<file path="src/rtl/uart_pkg.sv">
// Shared types and default constants for the UART receive path.
//   rx_fifo_state_t    : capture FSM states used by uart_rx_fifo
//   UART_DATA_LEN      : default byte width
//   UART_RX_FIFO_DEPTH : default receive FIFO depth (power of two, >= 2)
package uart_pkg;

    localparam int UART_DATA_LEN      = 8;
    localparam int UART_RX_FIFO_DEPTH = 16;

    typedef enum logic [1:0] {
        IDLE     = 2'd0,
        ACK      = 2'd1,
        WAIT_CLR = 2'd2
    } rx_fifo_state_t;

endpackage

</file>
<file path="src/rtl/uart_rx_fifo_if.sv">
// Handshake bundle between the UART receiver, the receive FIFO and the
// system-side consumer.
//   rx_data / rx_data_ready / rx_overwritten / rx_parity_error : receiver side
//   rx_data_readed                                            : ack to receiver
//   out_data / out_valid / out_ready                          : FWFT consumer side
//   out_perr : parity tag of out_data (only with UART_RX_FIFO_PERR_TAG_EN)
// Modports: slave = the FIFO block, master = receiver + consumer environment.
interface uart_rx_fifo_if #(
    parameter int DATA_LEN = 8
);
    logic [DATA_LEN-1:0] rx_data;
    logic                rx_data_ready;
    logic                rx_overwritten;
    logic                rx_parity_error;
    logic                rx_data_readed;
    logic [DATA_LEN-1:0] out_data;
    logic                out_valid;
    logic                out_ready;
`ifdef UART_RX_FIFO_PERR_TAG_EN
    logic                out_perr;
`endif

    modport slave (
        input  rx_data,
        input  rx_data_ready,
        input  rx_overwritten,
        input  rx_parity_error,
        output rx_data_readed,
        output out_data,
        output out_valid,
`ifdef UART_RX_FIFO_PERR_TAG_EN
        output out_perr,
`endif
        input  out_ready
    );

    modport master (
        output rx_data,
        output rx_data_ready,
        output rx_overwritten,
        output rx_parity_error,
        input  rx_data_readed,
        input  out_data,
        input  out_valid,
`ifdef UART_RX_FIFO_PERR_TAG_EN
        input  out_perr,
`endif
        output out_ready
    );

endinterface

</file>
<file path="src/rtl/uart_sync_fifo.sv">
// Single-clock first-word-fall-through FIFO.
//   clk, rst (sync, active-low)
//   push/wr_data : write request, ignored while full
//   pop/rd_data  : read request, ignored while empty; rd_data is the head,
//                  forced to zero while empty
//   full, empty, level (0..DEPTH)
// Pointers wrap modulo DEPTH; occupancy is kept in its own counter so that
// full and empty are unambiguous without an extra pointer bit.
module uart_sync_fifo #(
    parameter  int WIDTH  = 8,
    parameter  int DEPTH  = 16,
    localparam int ADDR_W = $clog2(DEPTH)
) (
    input  logic             clk,
    input  logic             rst,
    input  logic             push,
    input  logic [WIDTH-1:0] wr_data,
    input  logic             pop,
    output logic [WIDTH-1:0] rd_data,
    output logic             full,
    output logic             empty,
    output logic [ADDR_W:0]  level
);

    logic [WIDTH-1:0]  mem [DEPTH];
    logic [ADDR_W-1:0] wr_ptr;
    logic [ADDR_W-1:0] rd_ptr;
    logic              do_push;
    logic              do_pop;

    assign full    = (level == (ADDR_W+1)'(DEPTH));
    assign empty   = (level == '0);
    // Legality is judged on the pre-edge level: a full FIFO refuses a
    // write even when a pop happens in the same cycle.
    assign do_push = push & ~full;
    assign do_pop  = pop & ~empty;

    assign rd_data = empty ? '0 : mem[rd_ptr];

    always_ff @(posedge clk) begin
        if (!rst) begin
            wr_ptr <= '0;
            rd_ptr <= '0;
            level  <= '0;
        end else begin
            if (do_push) begin
                wr_ptr <= wr_ptr + 1'b1;
            end
            if (do_pop) begin
                rd_ptr <= rd_ptr + 1'b1;
            end
            case ({do_push, do_pop})
                2'b10:   level <= level + 1'b1;
                2'b01:   level <= level - 1'b1;
                default: level <= level;
            endcase
        end
    end

    // Storage is not reset; contents are only observable while non-empty.
    always_ff @(posedge clk) begin
        if (do_push) begin
            mem[wr_ptr] <= wr_data;
        end
    end

endmodule

</file>
<file path="src/rtl/uart_rx_fifo.sv">
// Receive FIFO stage behind the UART receiver's holding register.
// Captures one byte per rx_data_ready assertion, acknowledges it with a
// one-cycle rx_data_readed pulse, buffers it, and presents the head on a
// first-word-fall-through valid/ready port. Tracks receiver overruns in a
// sticky overflow flag.
//   clk, rst (sync, active-low)
//   bus            : uart_rx_fifo_if.slave (receiver and consumer handshakes)
//   level          : FIFO occupancy, 0..DEPTH
//   overflow       : sticky, set by rx_overwritten
//   clear_overflow : clears overflow; a simultaneous set wins
// Optional build macro UART_RX_FIFO_PERR_TAG_EN: store rx_parity_error with
// each byte and present it on bus.out_perr.
//
// Capture FSM:
//   state    | meaning
//   IDLE     | waiting for rx_data_ready with room in the FIFO; captures
//   ACK      | byte written last edge; rx_data_readed high this cycle
//   WAIT_CLR | waiting for rx_data_ready to drop before the next capture
module uart_rx_fifo
    import uart_pkg::*;
#(
    parameter  int DATA_LEN = UART_DATA_LEN,
    parameter  int DEPTH    = UART_RX_FIFO_DEPTH,
    localparam int ADDR_W   = $clog2(DEPTH)
) (
    input  logic            clk,
    input  logic            rst,
    uart_rx_fifo_if.slave   bus,
    output logic [ADDR_W:0] level,
    output logic            overflow,
    input  logic            clear_overflow
);

`ifdef UART_RX_FIFO_PERR_TAG_EN
    localparam int WIDTH = DATA_LEN + 1;
`else
    localparam int WIDTH = DATA_LEN;
`endif

    rx_fifo_state_t   state;
    logic             readed_q;
    logic             push;
    logic             full;
    logic             empty;
    logic [WIDTH-1:0] wr_data;
    logic [WIDTH-1:0] rd_data;

`ifdef UART_RX_FIFO_PERR_TAG_EN
    assign wr_data      = {bus.rx_parity_error, bus.rx_data};
    assign bus.out_data = rd_data[DATA_LEN-1:0];
    assign bus.out_perr = rd_data[DATA_LEN];
`else
    logic unused_perr;
    assign unused_perr  = bus.rx_parity_error;
    assign wr_data      = bus.rx_data;
    assign bus.out_data = rd_data;
`endif

    assign push               = (state == IDLE) && bus.rx_data_ready && !full;
    assign bus.out_valid      = !empty;
    assign bus.rx_data_readed = readed_q;

    uart_sync_fifo #(
        .WIDTH (WIDTH),
        .DEPTH (DEPTH)
    ) u_fifo (
        .clk     (clk),
        .rst     (rst),
        .push    (push),
        .wr_data (wr_data),
        .pop     (bus.out_ready),
        .rd_data (rd_data),
        .full    (full),
        .empty   (empty),
        .level   (level)
    );

    always_ff @(posedge clk) begin
        if (!rst) begin
            state    <= IDLE;
            readed_q <= 1'b0;
        end else begin
            readed_q <= 1'b0;
            case (state)
                IDLE: begin
                    if (push) begin
                        state    <= ACK;
                        readed_q <= 1'b1;
                    end
                end
                ACK: begin
                    state <= WAIT_CLR;
                end
                WAIT_CLR: begin
                    // Holding here until ready drops keeps a still-asserted
                    // ready from being captured a second time.
                    if (!bus.rx_data_ready) begin
                        state <= IDLE;
                    end
                end
                default: begin
                    state <= IDLE;
                end
            endcase
        end
    end

    always_ff @(posedge clk) begin
        if (!rst) begin
            overflow <= 1'b0;
        end else if (bus.rx_overwritten) begin
            overflow <= 1'b1;
        end else if (clear_overflow) begin
            overflow <= 1'b0;
        end
    end

endmodule

</file>
<file path="src/flat_wrapper.sv">
// flat-port wrapper written by rule: the top's interface ports become plain ports
module uart_rx_fifo_flat import uart_pkg::*;
#(
    parameter  int DATA_LEN = UART_DATA_LEN,
    parameter  int DEPTH    = UART_RX_FIFO_DEPTH,
    localparam int ADDR_W   = $clog2(DEPTH)
)
  (clk, rst, level, overflow, clear_overflow, bus_rx_data, bus_rx_data_ready, bus_rx_overwritten, bus_rx_parity_error, bus_rx_data_readed, bus_out_data, bus_out_valid, bus_out_ready);
  uart_rx_fifo_if #(.DATA_LEN(DATA_LEN)) bus_i ();
  input  logic clk;
  input  logic rst;
  output logic [ADDR_W:0] level;
  output logic overflow;
  input  logic clear_overflow;
  input wire logic [$bits(bus_i.rx_data)-1:0] bus_rx_data;
  input wire logic [$bits(bus_i.rx_data_ready)-1:0] bus_rx_data_ready;
  input wire logic [$bits(bus_i.rx_overwritten)-1:0] bus_rx_overwritten;
  input wire logic [$bits(bus_i.rx_parity_error)-1:0] bus_rx_parity_error;
  output wire logic [$bits(bus_i.rx_data_readed)-1:0] bus_rx_data_readed;
  output wire logic [$bits(bus_i.out_data)-1:0] bus_out_data;
  output wire logic [$bits(bus_i.out_valid)-1:0] bus_out_valid;
  input wire logic [$bits(bus_i.out_ready)-1:0] bus_out_ready;
  assign bus_i.rx_data = bus_rx_data;
  assign bus_i.rx_data_ready = bus_rx_data_ready;
  assign bus_i.rx_overwritten = bus_rx_overwritten;
  assign bus_i.rx_parity_error = bus_rx_parity_error;
  assign bus_rx_data_readed = bus_i.rx_data_readed;
  assign bus_out_data = bus_i.out_data;
  assign bus_out_valid = bus_i.out_valid;
  assign bus_i.out_ready = bus_out_ready;
  uart_rx_fifo #(.DATA_LEN(DATA_LEN), .DEPTH(DEPTH)) u_core (.clk(clk), .rst(rst), .bus(bus_i), .level(level), .overflow(overflow), .clear_overflow(clear_overflow));
endmodule
</file>
<file path="config.mk">
export PLATFORM = asap7
export DESIGN_NAME = uart_rx_fifo_flat
export DESIGN_NICKNAME = d
export VERILOG_FILES = /design/src/rtl/uart_pkg.sv /design/src/rtl/uart_rx_fifo_if.sv /design/src/rtl/uart_sync_fifo.sv /design/src/rtl/uart_rx_fifo.sv /design/src/flat_wrapper.sv
export SDC_FILE = /design/constraint.sdc
export NUM_CORES = 1
export LEC_CHECK = 0
export BUFFER_PORTS_ARGS = -buffer_cell BUFx2_ASAP7_75t_R
export CAP_MARGIN = 40
export CELL_PAD_IN_SITES_DETAIL_PLACEMENT = 0
export CELL_PAD_IN_SITES_GLOBAL_PLACEMENT = 1
export CORE_MARGIN = 1.2
export CORE_UTILIZATION = 53
export CORNER = WC
export CTS_CLUSTER_DIAMETER = 30
export DETAILED_ROUTE_END_ITERATION = 8
export PLACE_DENSITY = 0.95
export SYNTH_ARGS = -nofsm -noshare
export SYNTH_HDL_FRONTEND = slang
export SYNTH_SLANG_ARGS = --single-unit
</file>
<file path="constraint.sdc">
# times in ps, capacitances in fF
create_clock -name clk -period 1080 [get_ports clk]
set_input_delay 216 -clock clk [delete_from_list [all_inputs] [get_ports clk]]
set_output_delay 216 -clock clk [all_outputs]
set_load 1 [all_outputs]
</file>
**Yosys cells after proc, flatten, opt, wreduce, memory -nomap -nowiden**

Memories as Yosys holds them, arrays and structs flattened. A register that Yosys moved wholly into a read port is not among the register bits.
Cells that the tools add are included.

- Register bits: 17
- Bits in latches: 0
- Bits in writable memories: 128
- ROM bits: 0
- Bits of input ports: 15
- Memories kept: 1

- Add/sub/neg operators: 4
- Multiply operators: 0
- Divide/modulo/power cells: 0
- Magnitude comparators: 0
- Eq/ne operators: 7
- Shift-type cells: 0
- Muxes and demuxes: 12
- Bitwise gates (word level): 4
- Reduce and logical (&&, ||, !) cells: 10

Memory list:

| memory | depth | bits a word | read ports | clocked after memory_dff | write ports | RTL line | source |
|---|---|---|---|---|---|---|---|
| u_core.u_fifo.mem | 16 | 8 | 1 | 1 | 1 | uart_sync_fifo.sv:25 | `logic [WIDTH-1:0] mem [DEPTH];` |

Operator list:

| cell | count |
|---|---|
| $pmux W5 S2 | 1 |
| $add A4 B1 Y4 const B | 2 |
| $mux W4 | 2 |
| $mux W8 | 1 |
| $pmux W2 S3 | 1 |
| $add A5 B1 Y5 const B | 1 |
| $eq A5 B5 Y1 const B | 1 |
| $logic_not A5 Y1 | 1 |
| $mux W1 | 5 |
| $sub A5 B1 Y5 const B | 1 |
| $eq A2 B1 Y1 const B | 2 |
| $eq A2 B2 Y1 const B | 2 |
| $mux W2 | 2 |
| $ne A2 B2 Y1 const B | 2 |
| $reduce_and A2 Y1 | 2 |
| $reduce_bool A2 Y1 | 2 |
| $and A1 B1 Y1 | 2 |
| $logic_and A1 B1 Y1 | 2 |
| $logic_not A1 Y1 | 2 |
| $logic_not A2 Y1 | 1 |
| $not A1 Y1 | 2 |

**Longest topological paths before layout**

Gate-level depths: netlist of the first run.

- Word-level depth: 6
- Mapped depth: 10
- Depth with buffers taken out: 8

**Hierarchy**

Synthesis of the first run repeated with hierarchy kept, for this count alone.

- Cell total of the unflattened synthesis: 827
- Area, all modules: 105.370 µm²

Modules (own cells, without submodules):

| module | times used | cells an instance | area an instance (µm²) |
|---|---|---|---|
| uart_sync_fifo | 1 | 809 | 102.964 |
| uart_rx_fifo | 1 | 18 | 2.406 |

**Least setup slack after synthesis of the first run**

Ideal clock, no wire load.

- Path type: reg-to-output
- From: reg (tool-made name)
- To: out bus_out_data[2]
- Arrival: 358.7 ps
- Required time: 864.0 ps
- Path slack: 505.3 ps
- Cell stages (with the launch flop): 8
- Buffers on the path: 2
- Cell sequence: DFFHQNx1 -> BUFx2 -> BUFx2 -> NAND2x1 -> OA211x2 -> OR3x1 -> AND3x1 -> OA21x2

RTL lines:

| item | RTL line | source |
|---|---|---|
| to (decl) | flat_wrapper.sv:20 | `output wire logic [$bits(bus_i.out_data)-1:0] bus_out_data;` |

==> results.ini, run 1 <==
[cells_and_area]
syn2layout_area_growth_pct=2.68
fillers=970
drive_above_1_share_pct=31.4
final_cells=921
diodes=0
finalInstanceArea_sq_um=108
num-nets-final=822

[floorplan]
die_w_um=16.5
num_io_pins=31
dieArea_sq_um=273
coreArea_sq_um=193
die_y_um=16.5
num_rows=51
initial_utilization_pct=54.6

[synth]
synth_top_cells_by_area=DFFHQNx1 41%, NAND2x1 12%, OA21x2 8.1%
synth_ff_type=DFFHQNx1
synth_seq_cells=149
yosys_warnings=1
synthTopCellsByCount=149 x DFFHQNx1, 143 x NAND2x1, 84 x OA21x2
synth_top_area_share_pct=41.1
synthArstFlopShare_pct=0
ys_types=35
synth_most_common_cell=DFFHQNx1
yosysTopAreaCell=DFFHQNx1
synth_nets=841
synth_area_sq_um=106
synth.avg_cell_area_sq_um=0.128
synth_cells=825
ys_seq_area_share_pct=41.1

[worst_setup_path]
cp_max_fo=64
crit_required_ps=864
reg2reg_from=u_core.u_fifo.level[2]$_SDFFE_PN0P_
cp-start-kind=flip-flop
arrival_ps=680
cp-end-kind=primary output
path_class=flip-flop to primary output

[placement]
place_inst=889
port_buffers=29
place.gp.congestion=0.547
dp_hpwl_mm=1.12
place_area_sq_um=103
place_worst_setup_slack_ps=327

[timing]
hold_viol=0
slew_violations=0
post-route-period-util_pct=82.9
fin_crit_ps=896
worstMarginPinSlew_ps=242
max_freq_ghz=1.12
finalSetupTns_ps=0
grt_setup_unrepaired=no
setup_viol=0
skew_ps=8.46
fin_ws_ps=184
slew_headroom_pct=24.4

[clocking]
clk_latency_ps=125
post_cts_resized=0
root_buffer=BUFx4
postCtsSetupRepairBufs=0
cts_buffer_depth=2
cts_buffers=17
cts.clk_slew.worst_paths_ps=24
cts_hold_buf=0
clkSinkCount=149
htreeDepth=4
cts_tree=done

[flow_run]
max_cap_violations=0

[detailed_routing]
routed_wl_mm=1.83
vias=6694
wl_m3_um=855
drt-m2-wl_um=745
first_pass_iters=4
drt_iter0_drc=153
dr_wl_m4_um=193
ant_nets=0
top_layer=M5
wl_per_cell_um=1.98
drc=0
viasPerCell=7.27

[global_routing]
grt_pass1_vias=5887
overflow=0
grt_max_degree=65
grt_pass1_wl_mm=2.87
grt_usage_pct=8.37

[power]
vdd_ir_drop_max_uv=1660
power_density_nw_per_um2=4190
p_leak_nw=1340

[min_path]
hp-class=flip-flop to flip-flop
hold_path.startpoint=u_core.u_fifo.rd_ptr[3]$_SDFFE_PN0P_

[run_status]
outcome=complete, no violations

-- final cells by class --
class | instances | area, sq um | share of cell area, %
sequential | 149 | 43.5 | 40.1
timing repair buffer | 34 | 2.54 | 2.34
clock buffer | 22 | 4.23 | 3.90
clock inverter | 10 | 1.05 | 0.968
multi-input combinational | 520 | 50.5 | 46.5
inverter | 84 | 3.69 | 3.40
tap | 102 | 2.97 | 2.74
-- critical path: stages, from the launching register on --
cell and delay (ps):
DFFHQNx3 159, BUFx5 124, NAND2x1 26, OA211x2 61, OR3x1 54, AND3x1 36, OA21x2 39, BUFx2 30
-- per-layer routing --
metal  global-route usage [%]  vias to the layer above
M7                          0                        -
M6                          0                        0
M5                       1.79                        0
M4                       2.61                       35
M3                       16.0                      347
M2                       20.4                     3622
M1                          -                     2690
-- final timing paths --
check	slack, ps	end	cells past startpoint
worst max-delay path	184	bus_out_data[0]	7
worst min-delay path	96	flip-flop	2
worst max register to register	538	u_core.u_fifo.level[4]$_SDFFE_PN0P_	8
worst min register to register	96	flip-flop	2
-- through the flow --
stage	hold slack, ps	util, %	power, mW
after floorplan	94.6	-	0.321
after global placement	96.8	53.3	0.339
after detailed placement	96.8	53.3	0.340
after CTS	97.4	56.1	0.455
after global routing	99.8	56.1	0.468
final	96.2	56.1	0.454
-- sequential cells by signal, indices dropped and copies added (netlist names), named ones only --
name	flops
u_core.u_fifo.mem	128
u_core.u_fifo.level	5
u_core.u_fifo.rd_ptr	4
u_core.u_fifo.wr_ptr	4
u_core.state	2
u_core.bus.rx_data_readed	1
u_core.overflow	1
-- report_power, final --
part           switching (mW)  total [mW]  internal, mW
sequential             0.0195       0.187         0.167
clock                  0.0509       0.118        0.0670
combinational          0.0631       0.149        0.0855
total                   0.133       0.454         0.320
-- cell families after synthesis --
kind of cell / count (synthesis) / share of synthesized area (%)
adders and majority gates: 1 / 0.193
buffers and inverters: 156 / 11.1
AOI/OAI and AO/OA: 215 / 21.1
DFF: 149 / 41.1
xor gates and xnor gates: 6 / 0.911
and+or+nand+nor: 298 / 25.6
-- placed cells by master, fill, tap and decap left out, types with 4 or more instances in the layout --
cell type,Yosys,final
NOR2x1,51,51
AND3x1,23,23
OA21x2,84,84
BUFx2,42,35
AND2x2,18,18
NAND2x1,143,143
BUFx10,0,17
AND4x1,5,5
INVx1,83,83
OA211x2,67,67
INVx3,0,7
AO21x1,58,58
DFFHQNx1,149,148
OR5x2,5,5
OR3x1,36,36
OR4x1,5,5
XNOR2x2,4,4
(Power assumes the default switching activity.)
==> inputs of run 2 (changes only) <==
--- a/config.mk
+++ b/config.mk
@@ -5,16 +5,17 @@
 export SDC_FILE = /design/constraint.sdc
 export NUM_CORES = 1
 export LEC_CHECK = 0
+export ABC_AREA = 1
 export BUFFER_PORTS_ARGS = -buffer_cell BUFx2_ASAP7_75t_R
 export CAP_MARGIN = 40
 export CELL_PAD_IN_SITES_DETAIL_PLACEMENT = 0
 export CELL_PAD_IN_SITES_GLOBAL_PLACEMENT = 1
 export CORE_MARGIN = 1.2
-export CORE_UTILIZATION = 53
+export CORE_UTILIZATION = 50
 export CORNER = WC
 export CTS_CLUSTER_DIAMETER = 30
 export DETAILED_ROUTE_END_ITERATION = 8
-export PLACE_DENSITY = 0.95
+export PLACE_DENSITY = 0.92
 export SYNTH_ARGS = -nofsm -noshare
 export SYNTH_HDL_FRONTEND = slang
 export SYNTH_SLANG_ARGS = --single-unit
==> constraint.sdc (replaced) <==
# times in ps, capacitances in fF
create_clock -name clk -period 830 [get_ports clk]
set_input_delay 166 -clock clk [delete_from_list [all_inputs] [get_ports clk]]
set_output_delay 166 -clock clk [all_outputs]
set_load 1 [all_outputs]
==> run 2 against run 1 <==
Via count fell by 1.1%. Clock skew fell by 0.55 ps. Sequential share of layout area rose by 0.64 points. Die area rose by 1.5%. Combinational power rose by 34%. First-iteration DRC count fell by 17%. Critical path type unchanged.
==> results.ini, run 2 <==
[timing]
slew_headroom_pct=26.7
post-route-period-util_pct=90.0
fin_ws_ps=83.2
holdWs_ps=77.6
setup_viol=0
worstMarginPinSlew_ps=235
slew_violations=0
fin_crit_ps=747
max_freq_ghz=1.34
skew_ps=7.91
grt_setup_unrepaired=no
hold_viol=0
finalSetupTns_ps=0

[power]
switchingPower_uw=181
vdd_ir_drop_max_uv=1970
p_leak_nw=1420
p_clk_share_pct=29.6
power_frac_comb_pct=32.6
sw_frac_of_total_pct=29.6
power_uw=610
p_int_uw=428
seq_power_share_pct=37.8
power_density_nw_per_um2=5720

[worst_setup_path]
cp_max_fo=64
cp-end-kind=primary output
path_class=flip-flop to primary output
cp_slowest_cell=DFFHQNx2
arrival_ps=581
r2r_end=u_core.u_fifo.mem[0][6]$_DFFE_PP_
critical_path.top_delay_family=compound AO/OA/AOI/OAI gates
cp-start-kind=flip-flop
cpPeakStageDelay_ps=100
crit_required_ps=664
crit_top_cell=AO21x1
crit_chain=BUFx5 -> AO21x1 -> AO21x1 -> OA211x2 -> OR3x1 -> AOI21x1 -> BUFx2
crit_buf_inv=2
r2r_cells=7
r2r_setup_slack_ps=268
cp.depth=7
reg2reg_from=u_core.u_fifo.level[2]$_SDFFE_PN0P_

[floorplan]
num_io_pins=31
num_rows=52
die_y_um=16.6
dieArea_sq_um=277
initial_utilization_pct=51.0
die_w_um=16.6
coreArea_sq_um=199

[clocking]
cts_tree=done
post_cts_resized=0
cts_hold_buf=0
cts.clk_slew.worst_paths_ps=23
root_buffer=BUFx4
clk_latency_ps=124
postCtsSetupRepairBufs=0
clkSinkCount=149
htreeDepth=4
cts_buffer_depth=2
cts_buffers=17

[synth]
yosysTopAreaCell=DFFHQNx1
synthTopCellsByCount=159 x AO21x1, 149 x DFFHQNx1, 140 x NAND2x1
synth_area_sq_um=101
synth_seq_cells=149
synth_ff_type=DFFHQNx1
synth.avg_cell_area_sq_um=0.131
synth_top_area_share_pct=42.9
synthArstFlopShare_pct=0
ys_types=24
yosys_warnings=1
synth_most_common_cell=AO21x1
synth_top_cells_by_area=DFFHQNx1 43%, AO21x1 14%, OA21x2 13%
ys_seq_area_share_pct=42.9
synth_cells=774
synth_nets=790

[cells_and_area]
top_register=u_core.u_fifo.mem
num-nets-final=775
final_common_cell=AO21x1
final_cells=876
finalInstanceArea_sq_um=107
syn2layout_area_growth_pct=5.27
mostFrequentLayoutCells=159 x AO21x1, 148 x DFFHQNx1, 140 x NAND2x1, 134 x OA21x2, 34 x BUFx2
utilization_pct=53.7
largest_reg_flops=128
largestRegisters=u_core.u_fifo.mem x128, u_core.u_fifo.level x5
diodes=0
drive_above_1_share_pct=30.6

[detailed_routing]
top_layer=M5
vias=6620
dr_wl_m4_um=178
drc=0
first_pass_iters=3
wl_per_cell_um=2.16
viasPerCell=7.56
routed_wl_mm=1.89
wl_m3_um=908
ant_nets=0
drt_iter0_drc=127
drt-m2-wl_um=785

[run_status]
outcome=complete, no violations

[global_routing]
grt_pass1_wl_mm=3.02
grt_usage_pct=8.43
overflow=0
grt_pass1_vias=6124
grt_max_degree=65

[placement]
dp_hpwl_mm=1.20
place.gp.congestion=0.565
place_area_sq_um=100
place_worst_setup_slack_ps=224
port_buffers=29
place_inst=844

[flow_run]
max_cap_violations=0

[min_path]
hold_end=u_core.overflow$_SDFFE_PN0P_
hp-class=primary input to flip-flop
hold_depth=2
hold_path.startpoint=bus_rx_overwritten

run 2: changes by cell type after synthesis, sizes merged, moves of 7 or more:
cell	delta
INV	-59
AND3	-16
OR4	-7
OA211	-55
OA21	+50
AO21	+100
AOI21	+15
OR3	-10
AND4	-7
NOR2	-41
run 2: kinds of logic (layout without fill, tap and decap cells):
group	after synthesis	after routing	share of synthesized area, %
AOI/OAI and AO/OA	325	325	30.9
xor gates and xnor gates	4	4	0.647
adders and majority gates	1	1	0.201
buffers and inverters	94	92	7.57
DFF	149	149	42.9
and+or+nand+nor	201	201	17.8
run 2: how the worst max path moves through the flow:
stage | end | from | slack [ps]
global route | bus_out_data[4] | flip-flop | 67
detailed placement | bus_out_data[7] | flip-flop | 224
CTS | bus_out_data[7] | flip-flop | 86
finish | bus_out_data[4] | flip-flop | 83
floorplan | bus_out_data[4] | flip-flop | 300
global placement | bus_out_data[7] | flip-flop | 226
run 2: final cells by class:
cell class | count | area (sq um)
fillers | 932 | 92.0
flip-flops and latches | 149 | 43.5
well taps | 104 | 3.03
inverters | 25 | 1.15
clock buffers | 27 | 5.72
repair buffers | 35 | 2.61
multi-input cells | 531 | 50.2
clock inverters | 5 | 0.481
run 2: worst register-to-register path, stage by stage (launching register included):
cell	delay, ps
DFFHQNx1	116
AND2x4	53
NAND2x2	22
OAI21x1	54
OR3x1	80
OR3x1	123
NAND2x1	51
OA21x2	40
run 2: power groups by stage:
stage	Clock, mW	Combinational (mW)	Sequential, mW
finish	0.181	0.199	0.230
floorplan	0	0.173	0.231
CTS	0.182	0.199	0.230
global placement	0	0.195	0.235
global route	0.188	0.208	0.232
detailed placement	0	0.198	0.236
run 2: per-layer routing:
| layer | vias to the layer above | GRT usage [%] |
|---|---|---|
| M1 | 2579 | - |
| M3 | 377 | 16.6 |
| M7 | - | 0 |
| M2 | 3641 | 20.3 |
| M6 | 0 | 0 |
| M4 | 23 | 2.61 |
| M5 | 0 | 1.59 |
